[config.mk]
export PLATFORM = ihp-sg13g2
export DESIGN_NAME = mem_port_arbiter
export DESIGN_NICKNAME = d
export VERILOG_FILES = /design/src/rtl/mem_port_arbiter.sv
export SDC_FILE = /design/constraint.sdc
export NUM_CORES = 1
export LEC_CHECK = 0
export BUFFER_PORTS_ARGS = -buffer_cell sg13g2_buf_4
export CORE_ASPECT_RATIO = 1.1
export CORE_MARGIN = 24
export CORE_UTILIZATION = 40
export DETAILED_ROUTE_END_ITERATION = 12
export GPL_TIMING_DRIVEN = 0
export PLACE_DENSITY_LB_ADDON = 0.05
export SKIP_CTS_REPAIR_TIMING = 1
export SYNTH_ARGS = -nofsm -noshare
export SYNTH_HDL_FRONTEND = slang
export SYNTH_SLANG_ARGS = --single-unit
[constraint.sdc]
create_clock -name clk -period 1.2 [get_ports clk]
set_input_delay 0.3 -clock clk [delete_from_list [all_inputs] [get_ports clk]]
set_output_delay 0.3 -clock clk [all_outputs]
set_load 0.02 [all_outputs]
[src/rtl/mem_port_arbiter.sv]
// mem_port_arbiter
//   Shares one memory port between instruction fetch (IF) and the MEM stage
//   (LW/SW). The MEM stage has fixed priority over IF because it holds the older
//   instruction. Each access runs IDLE -> wait -> DONE. DONE gives a one-cycle
//   valid pulse, and the next access is arbitrated in the IDLE cycle after it.
//   A wait that lasts TIMEOUT cycles is force-completed and sets a sticky
//   bus_err. Set TIMEOUT to 0 to disable the timeout.
//
// Ports
//   clk, rst                      clock, synchronous active-high reset
//   if_req/if_addr                fetch request, held until if_valid
//   if_rdata/if_valid/if_stall    fetch result, completion pulse, stall (comb)
//   dm_req/dm_we/dm_addr/dm_wdata data request from the MEM stage, held until dm_valid
//   dm_rdata/dm_valid/dm_stall    load result, completion pulse, stall (comb)
//   mem_req/mem_we/mem_addr/mem_wdata  registered memory request
//   mem_rdata/mem_ack             memory response
//   bus_err                       sticky timeout flag, cleared only by rst
module mem_port_arbiter #(
  parameter int unsigned ADDR_W  = 32,
  parameter int unsigned DATA_W  = 32,
  parameter int unsigned TIMEOUT = 16
) (
  input  logic              clk,
  input  logic              rst,
  input  logic              if_req,
  input  logic [ADDR_W-1:0] if_addr,
  output logic [DATA_W-1:0] if_rdata,
  output logic              if_valid,
  output logic              if_stall,
  input  logic              dm_req,
  input  logic              dm_we,
  input  logic [ADDR_W-1:0] dm_addr,
  input  logic [DATA_W-1:0] dm_wdata,
  output logic [DATA_W-1:0] dm_rdata,
  output logic              dm_valid,
  output logic              dm_stall,
  output logic              mem_req,
  output logic              mem_we,
  output logic [ADDR_W-1:0] mem_addr,
  output logic [DATA_W-1:0] mem_wdata,
  input  logic [DATA_W-1:0] mem_rdata,
  input  logic              mem_ack,
  output logic              bus_err
);

  // The wait counter only has to reach TIMEOUT-1.
  localparam int unsigned CNT_W   = (TIMEOUT > 2) ? $clog2(TIMEOUT) : 1;
  localparam int unsigned TO_LAST = (TIMEOUT == 0) ? 0 : TIMEOUT - 1;
  localparam bit          TO_EN   = (TIMEOUT != 0);
  localparam logic [CNT_W-1:0] TO_LAST_CNT = CNT_W'(TO_LAST);

  typedef enum logic [1:0] {
    IDLE    = 2'd0,
    IF_WAIT = 2'd1,
    DM_WAIT = 2'd2,
    DONE    = 2'd3
  } state_t;

  state_t state_q, state_d;

  logic [CNT_W-1:0]  wait_cnt_q, wait_cnt_d;
  logic              mem_req_q, mem_req_d;
  logic              mem_we_q, mem_we_d;
  logic [ADDR_W-1:0] mem_addr_q, mem_addr_d;
  logic [DATA_W-1:0] mem_wdata_q, mem_wdata_d;
  logic [DATA_W-1:0] if_rdata_q, if_rdata_d;
  logic [DATA_W-1:0] dm_rdata_q, dm_rdata_d;
  logic              if_valid_q, if_valid_d;
  logic              dm_valid_q, dm_valid_d;
  logic              bus_err_q, bus_err_d;
  logic              timeout_hit;

  // A wait state expires with no ack. An ack in the same cycle takes precedence.
  assign timeout_hit = TO_EN && (wait_cnt_q == TO_LAST_CNT) && !mem_ack;

  // State register
  always_ff @(posedge clk) begin
    if (rst) begin
      state_q <= IDLE;
    end else begin
      state_q <= state_d;
    end
  end

  // Datapath and output registers
  always_ff @(posedge clk) begin
    if (rst) begin
      wait_cnt_q  <= '0;
      mem_req_q   <= 1'b0;
      mem_we_q    <= 1'b0;
      mem_addr_q  <= '0;
      mem_wdata_q <= '0;
      if_rdata_q  <= '0;
      dm_rdata_q  <= '0;
      if_valid_q  <= 1'b0;
      dm_valid_q  <= 1'b0;
      bus_err_q   <= 1'b0;
    end else begin
      wait_cnt_q  <= wait_cnt_d;
      mem_req_q   <= mem_req_d;
      mem_we_q    <= mem_we_d;
      mem_addr_q  <= mem_addr_d;
      mem_wdata_q <= mem_wdata_d;
      if_rdata_q  <= if_rdata_d;
      dm_rdata_q  <= dm_rdata_d;
      if_valid_q  <= if_valid_d;
      dm_valid_q  <= dm_valid_d;
      bus_err_q   <= bus_err_d;
    end
  end

  // Next-state logic. The MEM stage wins when both requesters ask in IDLE.
  always_comb begin
    state_d = state_q;
    unique case (state_q)
      IDLE: begin
        if (dm_req) begin
          state_d = DM_WAIT;
        end else if (if_req) begin
          state_d = IF_WAIT;
        end
      end
      IF_WAIT, DM_WAIT: begin
        if (mem_ack || timeout_hit) begin
          state_d = DONE;
        end
      end
      DONE: begin
        state_d = IDLE;
      end
      default: begin
        state_d = IDLE;
      end
    endcase
  end

  // Next values for the registered outputs, plus the combinational stalls.
  // The valid flags default low so each stays high only for the DONE cycle.
  always_comb begin
    wait_cnt_d  = wait_cnt_q;
    mem_req_d   = mem_req_q;
    mem_we_d    = mem_we_q;
    mem_addr_d  = mem_addr_q;
    mem_wdata_d = mem_wdata_q;
    if_rdata_d  = if_rdata_q;
    dm_rdata_d  = dm_rdata_q;
    if_valid_d  = 1'b0;
    dm_valid_d  = 1'b0;
    bus_err_d   = bus_err_q;

    unique case (state_q)
      IDLE: begin
        if (dm_req) begin
          mem_req_d   = 1'b1;
          mem_we_d    = dm_we;
          mem_addr_d  = dm_addr;
          mem_wdata_d = dm_wdata;
          wait_cnt_d  = '0;
        end else if (if_req) begin
          mem_req_d  = 1'b1;
          mem_we_d   = 1'b0;
          mem_addr_d = if_addr;
          wait_cnt_d = '0;
        end
      end
      IF_WAIT: begin
        if (mem_ack) begin
          mem_req_d  = 1'b0;
          if_rdata_d = mem_rdata;
          if_valid_d = 1'b1;
        end else if (timeout_hit) begin
          mem_req_d  = 1'b0;
          if_rdata_d = '0;
          if_valid_d = 1'b1;
          bus_err_d  = 1'b1;
        end else begin
          wait_cnt_d = wait_cnt_q + CNT_W'(1);
        end
      end
      DM_WAIT: begin
        // A store leaves dm_rdata alone, both on ack and on timeout.
        if (mem_ack) begin
          mem_req_d  = 1'b0;
          dm_valid_d = 1'b1;
          if (!mem_we_q) begin
            dm_rdata_d = mem_rdata;
          end
        end else if (timeout_hit) begin
          mem_req_d  = 1'b0;
          dm_valid_d = 1'b1;
          bus_err_d  = 1'b1;
          if (!mem_we_q) begin
            dm_rdata_d = '0;
          end
        end else begin
          wait_cnt_d = wait_cnt_q + CNT_W'(1);
        end
      end
      DONE: begin
        // The pipeline advances in this cycle, so requests are ignored.
      end
      default: begin
      end
    endcase
  end

  // Stall until the completion pulse is seen
  always_comb begin
    if_stall = if_req & ~if_valid_q;
    dm_stall = dm_req & ~dm_valid_q;
  end

  assign mem_req   = mem_req_q;
  assign mem_we    = mem_we_q;
  assign mem_addr  = mem_addr_q;
  assign mem_wdata = mem_wdata_q;
  assign if_rdata  = if_rdata_q;
  assign dm_rdata  = dm_rdata_q;
  assign if_valid  = if_valid_q;
  assign dm_valid  = dm_valid_q;
  assign bus_err   = bus_err_q;

endmodule
# ---- After elaboration in Yosys (flattened, before gate mapping)
# Cells that the tools add are included.
dict set report op_classes {
  shift 0
  multipliers 0
  order_cmp 0
  div 0
  mux 26
  add_sub_neg 1
  eq_ne 9
  reduce_logical 18
  n_bitwise 8
}
# cell count
set op_table {}
lappend op_table {{32-bit 2-to-1 mux} 8}
lappend op_table {{4-bit 2-to-1 mux} 4}
lappend op_table {{3-bit AND reduction} 3}
lappend op_table {{1-bit 2-to-1 mux} 8}
lappend op_table {{4-bit one-hot mux with 2 select lines} 1}
lappend op_table {{2-bit AND reduction} 4}
lappend op_table {{2-bit 2-to-1 mux} 3}
lappend op_table {{1-bit inverter} 6}
lappend op_table {{2-bit one-hot mux with 3 select lines} 1}
lappend op_table {{2-bit nonzero test} 3}
lappend op_table {{2-bit OR reduction} 3}
lappend op_table {{4-bit by 1-bit adder with 4-bit output (second input constant)} 1}
lappend op_table {{2-bit equality test (second input constant)} 2}
lappend op_table {{4-bit equality test (second input constant)} 1}
lappend op_table {{2-bit inequality test (second input constant)} 2}
lappend op_table {{4-bit AND reduction} 1}
lappend op_table {{3-bit by 1-bit inequality test with 1-bit output (second input constant)} 1}
lappend op_table {{3-bit inequality test (second input constant)} 1}
lappend op_table {{1-bit AND} 2}
lappend op_table {{2-bit by 1-bit equality test with 1-bit output (second input constant)} 1}
lappend op_table {{2-bit zero test} 1}
lappend op_table {{2-bit by 1-bit inequality test with 1-bit output (second input constant)} 1}
lappend op_table {{1-bit one-hot mux with 2 select lines} 1}
lappend op_table {{1-bit logical AND} 1}
lappend op_table {{other kinds (2)} 2}
dict set report totals {
  ramBits 0
  in_bits 134
  output_inout_bits 135
  mem_count 0
  latch_bits 0
  regBits 139
  romBits 0
}

# ---- Depth between registers and ports, before layout
# Gate-level depths: netlist (run 1).
dict set report depth {
  ltp_word 5
  depth_mapped 8
  ltp_nobuf 4
}

# ---- Worst setup path before layout (run 1)
# OpenSTA, ideal clock, no wires.
dict set report synth_path {
  kind {input -> output}
  start {in dm_req}
  end {out dm_stall}
  slack_ns 0.148
  path_buffers 2
  stages 3
  t_arrival_ns 0.752
  cell_sequence {buf_4 > buf_2 > nor2b_1}
}
dict set report synth_via {
  elab_chain_len 1
}
# element line_no
set synth_lines {}
lappend synth_lines {{start: declaration} 30} ;# input logic dm_req,
lappend synth_lines {{1-bit AND} 210} ;# dm_stall = dm_req & ~dm_valid_q;
lappend synth_lines {{end: declaration} 36} ;# output logic dm_stall,
# Every way passes these cells.

# ---- Final worst setup path (run 1)
# Ends and elaborated chain as after synthesis.

==> results.json, run 1 <==
{
  "outcome": "finished, violations left",
  "violations": "max-fanout violations",
  "syn_inst": 671,
  "peakVddDrop_v": 0.0167,
  "p_clk_frac": 0.389,
  "post-route-min-period_ps": 1160,
  "netSwitchingPower_w": 0.00278,
  "hold_class": "input port to register",
  "fin_tns_setup_ps": 0,
  "wl_um": 34600,
  "path_class": "input port to output port",
  "grt_overflow": 0,
  "finalMaxSlewViolations": 0,
  "syn_avg_cell_area_um2": 18.6,
  "first_pass_iters": 4,
  "drt-initial-drc-count": 304,
  "vias": 6187,
  "synth_warnings": 1,
  "drtAntennaViolNets": 0,
  "fin_cells": 1195,
  "fin_skew_ps": 6.50,
  "yosys.area.top_type": "dfrbpq_1",
  "initial_core_util": 0.410,
  "worstPathRequired_ps": 900,
  "dieArea_mm2": 0.0505,
  "worstPathArrival_ps": 860,
  "synth_cell_types": 30,
  "cts-root-buf": "buf_8",
  "area_growth_pct": 56.9,
  "path_cells": "buf_4 > buf_16 > buf_8 > buf_8 > nor2b_2 > buf_4",
  "netlist_area_mm2": 0.0125,
  "fillers": 1564,
  "port_buffers": 266,
  "cp-end-kind": "output port",
  "final_common_cell": "buf_4",
  "cp_slowest_cell": "buf_4",
  "clkTransAtPathRegs_ps": 30,
  "startpoint_type": "input port",
  "cts_tree": "done",
  "grt_pass1_wl_um": 50400,
  "p_comb_frac": 0.143,
  "cp_num_buf_inv": 5,
  "gp_congestion": 0.569,
  "grt_util_all_layers": 0.0906,
  "drv_fanout": 1,
  "htree_num_levels": 5,
  "finalSetupViolCount": 0,
  "grt_max_degree": 17,
  "crit_family": "buffers and inverters",
  "drt-wirelength-per-cell_um": 29.0,
  "p_int_w": 0.0118,
  "dp_cells": 1129,
  "p_leak_nw": 851,
  "layout_common_cells": "buf_4 (282), tiehi (139), dfrbpq_1 (137)",
  "slowest_delay_ps": 100,
  "rows": 48,
  "clock_latency_ps": 370,
  "crit_fanout": 8,
  "die_h_um": 233,
  "drc": 0,
  "antenna_found_initial": 0,
  "grt_pass1_vias": 6834,
  "pwr-share-seq": 0.468,
  "synth_seq_cells": 139,
  "fmax_mhz": 864,
  "synth_area_leaders": "dfrbpq_1 (55%), a21oi_1 (7.2%), nand2_1 (5.6%), mux2_1 (4.8%), nand3_1 (4.7%)",
  "nWellTaps": 0,
  "switching_share": 0.191,
  "cts_max_path_buffers": 3,
  "hold_violations": 0,
  "vias_per_cell": 5.18,
  "core_mm2": 0.0305,
  "hpwl_um": 28300,
  "power.density_mw_per_mm2": 742,
  "worstMarginPinSlew_ps": 255,
  "yosys.area.top_type_share": 0.545,
  "fin_nets": 1320,
  "cts_sinks": 139,
  "period_share": 0.964,
  "slew_headroom": 0.898,
  "synth_seq_area_share": 0.545,
  "drive_gt1_frac": 0.367,
  "ios": 269,
  "cts_buffers": 49,
  "drv_cap": 0,
  "diodes": 0,
  "die_w_um": 216
}
[final cells by class]
class / instances / area, µm² / area share
timing repair buffer: 327 / 4510 / 0.230
clock buffer: 49 / 1500 / 0.0768
multi-input combinational: 462 / 4480 / 0.228
sequential: 139 / 6810 / 0.348
clock inverter: 11 / 59.9 / 0.00306
inverter: 5 / 27.2 / 0.00139
tie: 139 / 1010 / 0.0515
buffer: 63 / 1190 / 0.0609
[cell families after synthesis]
kind of cell	count (synthesis)	share of synthesized area
other	1	0.000581
DFF	139	0.545
muxes	33	0.0480
and+or+nand+nor	289	0.206
xor gates and xnor gates	1	0.00116
AOI/OAI and AO/OA	139	0.102
buffers and inverters	69	0.0972
[metal layers]
metal	vias to the layer above	wire length, µm	track usage
Metal2	2786	17800	0.217
Metal5	-	0	0
Metal4	0	964	0.00382
Metal3	94	15800	0.149
Metal1	3307	-	-
[synthesized netlist by cell type, drive strengths merged]
| cell | number |
|---|---|
| inv | 5 |
| a21oi | 99 |
| nand3 | 65 |
| or2 | 1 |
| nor2b | 6 |
| xnor2 | 1 |
| nor4 | 3 |
| o21ai | 36 |
| a22oi | 1 |
| tiehi | 1 |
| mux2 | 33 |
| dfrbpq | 139 |
| nand2 | 98 |
| and2 | 1 |
| buf | 64 |
| nor3 | 37 |
| and4 | 2 |
| nand2b | 3 |
| a21o | 2 |
| a221oi | 1 |
| nor2 | 73 |
[path summary, 6_finish.rpt]
check | from | to | slack, ps | cells past startpoint
setup / recovery | dm_req | dm_stall | 40 | 6
hold reg to reg | if_rdata[5] | if_rdata[5] | 290 | 2
hold / removal | dm_wdata[24] | mem_wdata[24] | 100 | 3
setup reg to reg | wait_cnt_q[1] | dm_rdata[6] | 50 | 7
[tightest hold or removal path, cell delays in order]
cell and delay [ps]:
buf_4 60, nand2_1 30, a21oi_1 40
[metrics by stage]
stage	power, W	cell area (µm²)	worst slack (ps)	hold slack (ps)	utilization
2_1_floorplan	0.00790	13500	148	294	-
3_3_place_gp	0.00876	17300	-60.5	280	0.569
3_5_place_dp	0.00886	17700	-500	291	0.582
4_1_cts	0.0145	19300	-505	69.5	0.633
5_1_grt	0.0150	19600	-2.01	71.5	0.643
6_report	0.0145	19600	43.1	98.9	0.643
[power groups by stage]
stage	combinational [W]	clock (W)	sequential, W
6_report	0.00208	0.00565	0.00681
5_1_grt	0.00225	0.00596	0.00683
4_1_cts	0.00201	0.00572	0.00681
3_5_place_dp	0.00200	0	0.00686
3_3_place_gp	0.00191	0	0.00685
2_1_floorplan	0.000904	0	0.00699
[sequential cells by signal, indices dropped and copies added, names as in the netlist]
register    flops
mem_req         1
if_valid        1
state_q         2
dm_rdata       32
wait_cnt_q      4
mem_addr       32
mem_wdata      32
mem_we          1
bus_err         1
dm_valid        1
if_rdata       32
(Power assumes the default switching activity.)
==> run 2, diff against run 1 <==
clock period = 1 ns   (was 1.2 ns; I/O delays follow)
==> run 2 against run 1 <==
Compared with the run above: the flow finishes with violations (max-fanout violations, negative setup slack); register-to-register slack got worse by 130 ps; first-iteration DRC count is 4.6% lower; clock skew shrank 0.52 ps; sequential power up 20%; routed wire length up 4.8%.
==> results.json, run 2 (same netlist as run 1, synthesis figures left out) <==
{
  "dp_cells": 1129,
  "initial_core_util": 0.410,
  "wl_metal3_um": 16100,
  "postPlaceCellArea_mm2": 0.0177,
  "power.density_mw_per_mm2": 842,
  "worst-r2r-setup-slack_ps": -80,
  "drive_gt1_frac": 0.506,
  "path_class": "register to register",
  "cts_max_path_buffers": 3,
  "die_w_um": 216,
  "grt_util_all_layers": 0.0906,
  "hold_class": "input port to register",
  "layout_common_cells": "buf_4 (269), tiehi (139), dfrbpq_1 (130)",
  "cp-end-kind": "register",
  "rsz0062_at_grt": "yes",
  "hold_violations": 0,
  "design_area_mm2": 0.0216,
  "worstPathRequired_ps": 1240,
  "vias": 6385,
  "worstPathArrival_ps": 1320,
  "grt_max_degree": 17,
  "dieArea_mm2": 0.0505,
  "htree_num_levels": 5,
  "fin_cells": 1227,
  "first_pass_iters": 4,
  "clkTransAtPathRegs_ps": 30,
  "startpoint_type": "register",
  "fmax_mhz": 930,
  "slew_headroom": 0.899,
  "metal2Wirelength_um": 19000,
  "post-route-min-period_ps": 1080,
  "vias_per_cell": 5.20,
  "violations": "max-fanout violations, negative setup slack",
  "p_leak_nw": 783,
  "cts_buffers": 49,
  "area_growth_pct": 72.8,
  "fin_nets": 1352,
  "drt-initial-drc-count": 290,
  "cts_sinks": 139,
  "grt_overflow": 0,
  "clock_latency_ps": 370,
  "peakVddDrop_v": 0.0386,
  "port_buffers": 266,
  "die_h_um": 233,
  "gp_congestion": 0.569,
  "hpwl_um": 28300,
  "drv_fanout": 1,
  "outcome": "finished, violations left",
  "diodes": 0,
  "core_mm2": 0.0305,
  "drtAntennaViolNets": 0,
  "finalSetupViolCount": 52,
  "fin_skew_ps": 5.98,
  "cts_tree": "done",
  "drv_cap": 0,
  "worst_slack_ps": -75.2,
  "wl_um": 36300,
  "finalMaxSlewViolations": 0,
  "antenna_found_initial": 0,
  "wl_metal4_um": 1120,
  "grt_pass1_wl_um": 50400,
  "drt-wirelength-per-cell_um": 29.6,
  "grt_pass1_vias": 6834,
  "crit_fanout": 8,
  "drc": 0,
  "rows": 48,
  "cts-root-buf": "buf_8",
  "period_share": 1.08,
  "final_common_cell": "buf_4",
  "nWellTaps": 0,
  "ios": 269,
  "worstMarginPinSlew_ps": 254
}
==> run 2: worst max-delay path: stages (launching register included) <==
cell	delay, ps
dfrbpq_2	200
and4_2	220
nor2_2	60
buf_8	90
buf_8	80
buf_4	100
o21ai_1	130
a21oi_2	90
==> run 2: per-stage QoR <==
stage / util / hold WS, ps / TNS, ps / total power, W / setup slack [ps]
after floorplan: - / 294 / 0 / 0.00948 / 41.4
after global placement: 0.569 / 280 / -3360 / 0.0105 / -161
after detailed placement: 0.582 / 291 / -46030 / 0.0106 / -600
after CTS: 0.633 / 19.5 / -33480 / 0.0175 / -605
after global routing: 0.708 / 15.0 / -7410 / 0.0188 / -129
final: 0.708 / 46.9 / -1010 / 0.0182 / -75.2
==> run 2: layout make-up <==
type	count	area, µm²
clock inverters	11	59.9
inverters	5	27.2
plain buffers	60	1340
flip-flops and latches	139	6830
repair buffers	362	5670
clock buffers	49	1500
fillers	1418	8910
tie cells	139	1010
multi-input cells	462	5140
==> run 2: path summary, 6_finish.rpt <==
path,from,to,cells after the start
min reg2reg,if_rdata[5],if_rdata[5],2
min,dm_wdata[30],mem_wdata[30],3
max,wait_cnt_q[1],dm_rdata[6],7
max reg2reg,wait_cnt_q[1],dm_rdata[6],7
==> run 2: routing by layer <==
layer   track usage  share of wire
Metal2        0.217           0.52
Metal3        0.149           0.45
Metal4      0.00382          0.031
Metal5            0        0.00055
==> run 2: report_power, final <==
part           switching (W)  total (W)  internal [W]
Sequential          0.000159    0.00819       0.00803
Combinational        0.00137    0.00318       0.00181
Clock                0.00202    0.00679       0.00477
==> run 3, diff against run 2 <==
==> constraint.sdc (replaced) <==
create_clock -name clk -period 1 [get_ports clk]
set_input_delay 0.2 -clock clk [delete_from_list [all_inputs] [get_ports clk]]
set_output_delay 0.2 -clock clk [all_outputs]
set_load 0.02 [all_outputs]
==> run 3 against run 2 <==
Compared with the run above: the flow still finishes with violations (max-fanout violations, negative setup slack); global-route usage stayed put; register-to-register slack hardly changed; clock power hardly changed; clock-buffer cell count stayed put; critical path depth stayed put; via count is 2.5% higher; setup slack worse by 3.7 ps; utilization is 1.8 points higher; combinational power is 2% higher; critical path type unchanged; critical endpoint unchanged.
==> results.json, run 3 (same netlist as run 1, synthesis figures left out) <==
{
  "drt-wirelength-per-cell_um": 29.3,
  "layout_common_cells": "buf_4 (274), tiehi (139), dfrbpq_1 (133)",
  "vias": 6547,
  "r2r_end": "dm_rdata[6]",
  "gp_congestion": 0.569,
  "path_cells": "and4_2 > nor2_2 > buf_8 > buf_8 > buf_4 > o21ai_1 > a21oi_2",
  "drive_gt1_frac": 0.491,
  "grt_max_degree": 17,
  "clock_latency_ps": 370,
  "worst-r2r-setup-slack_ps": -80,
  "startpoint_type": "register",
  "cp_common_cell": "buf_8",
  "cp-end-kind": "register",
  "whs_ps": 13.9,
  "cts_max_path_buffers": 3,
  "violations": "max-fanout violations, negative setup slack",
  "clkTransAtPathRegs_ps": 30,
  "rr_startpoint": "wait_cnt_q[1]",
  "fmax_mhz": 927,
  "fillers": 1372,
  "fin_cells": 1263,
  "multiInputGateArea_mm2": 0.00517,
  "grt_pass1_wl_um": 50400,
  "post-route-min-period_ps": 1080,
  "seq_area_mm2": 0.00682,
  "wl_um": 37000,
  "finalMaxSlewViolations": 0,
  "hold_depth": 3,
  "peakVddDrop_v": 0.0386,
  "drc": 0,
  "rows": 48,
  "initial_core_util": 0.410,
  "die_h_um": 233,
  "drv_fanout": 1,
  "worst_slack_ps": -78.9,
  "port_buffers": 266,
  "whs_endpoint": "dm_rdata[25]",
  "grt_pass1_vias": 6834,
  "grt_overflow": 0,
  "finish.utilization": 0.725,
  "cts_buffers": 49,
  "grt_util_all_layers": 0.0906,
  "cts-root-buf": "buf_8",
  "vias_per_cell": 5.18,
  "hp-start": "mem_rdata[25]",
  "area_growth_pct": 77.0,
  "p_leak_nw": 762,
  "rr_worst_depth": 7,
  "slowest_delay_ps": 220,
  "worstPathArrival_ps": 1320,
  "die_w_um": 216,
  "fin_nets": 1388,
  "crit_fanout": 8,
  "worstPathRequired_ps": 1250,
  "cts_tree": "done",
  "cts_sinks": 139,
  "diodes": 0,
  "ios": 269,
  "dieArea_mm2": 0.0505,
  "worstMarginPinSlew_ps": 262,
  "drt-initial-drc-count": 305,
  "finalSetupViolCount": 42,
  "htree_num_levels": 5,
  "final_common_cell": "buf_4",
  "first_pass_iters": 4,
  "drv_cap": 0,
  "power.density_mw_per_mm2": 825,
  "dp_cells": 1129,
  "cp_slowest_cell": "and4_2",
  "fin_skew_ps": 4.89,
  "nWellTaps": 0,
  "hpwl_um": 28300,
  "rsz0062_at_grt": "yes",
  "drtAntennaViolNets": 0,
  "slew_headroom": 0.895,
  "outcome": "finished, violations left",
  "path_class": "register to register",
  "antenna_found_initial": 0,
  "core_mm2": 0.0305,
  "hold_violations": 0,
  "period_share": 1.08,
  "preCtsSetupSlack_ps": -551,
  "hold_class": "input port to register"
}
[run 3: cell count changes in the layout (fill, tap and decap cells not counted), moves of 5 or more]
cell / delta
dlygate4sd3_1: +39
buf_4: +5
buf_8: -6
nand2_1: -5
nand2_2: +5
[run 3: metrics by stage]
step | instance area [µm²] | total power [W] | setup TNS, ps
5_1_grt | 22100 | 0.0188 | -7260
4_1_cts | 19300 | 0.0175 | -33340
3_3_place_gp | 17300 | 0.0105 | -1380
6_report | 22100 | 0.0182 | -1080
3_5_place_dp | 17700 | 0.0106 | -42230
2_1_floorplan | 13500 | 0.00948 | 0
[run 3: cell type report]
class	instances	area share
Inverter	5	0.00123
Multi-Input combinational cell	462	0.234
Timing Repair Buffer	397	0.280
Tie cell	139	0.0456
Buffer	61	0.0599
Clock buffer	49	0.0680
Clock inverter	11	0.00271
Sequential cell	139	0.309
[run 3: how the worst max path moves through the flow]
stage	start	endpoint	slack (ps)	cells past startpoint
4_1_cts	state_q[1]	mem_addr[29]	-600	9
2_1_floorplan	state_q[0]	wait_cnt_q[2]	50	5
5_1_grt	state_q[1]	dm_rdata[29]	-130	7
3_3_place_gp	dm_req	mem_addr[25]	-60	6
6_report	wait_cnt_q[1]	dm_rdata[6]	-80	7
3_5_place_dp	state_q[1]	mem_addr[4]	-550	9
[run 3: power breakdown]
part,total [W],internal [W],switching (W)
Clock,0.00679,0.00477,0.00202
Combinational,0.00325,0.00186,0.00139
Sequential,0.00819,0.00803,0.000161
Total,0.0182,0.0147,0.00357
[run 3: critical path: cells and delay by family (launching register included)]
| family | cells | cell delay (ps) |
|---|---|---|
| and+or+nand+nor | 2 | 280 |
| buffers and inverters | 3 | 270 |
| AOI/OAI and AO/OA | 2 | 220 |
| DFF | 1 | 200 |
[run 3: routing by layer]
| layer | GRT usage | up-vias | wire length, µm |
|---|---|---|---|
| Metal5 | 0 | - | 12 |
| Metal3 | 0.149 | 143 | 16400 |
| Metal4 | 0.00382 | 4 | 948 |
| Metal1 | - | 3453 | - |
| Metal2 | 0.217 | 2947 | 19600 |
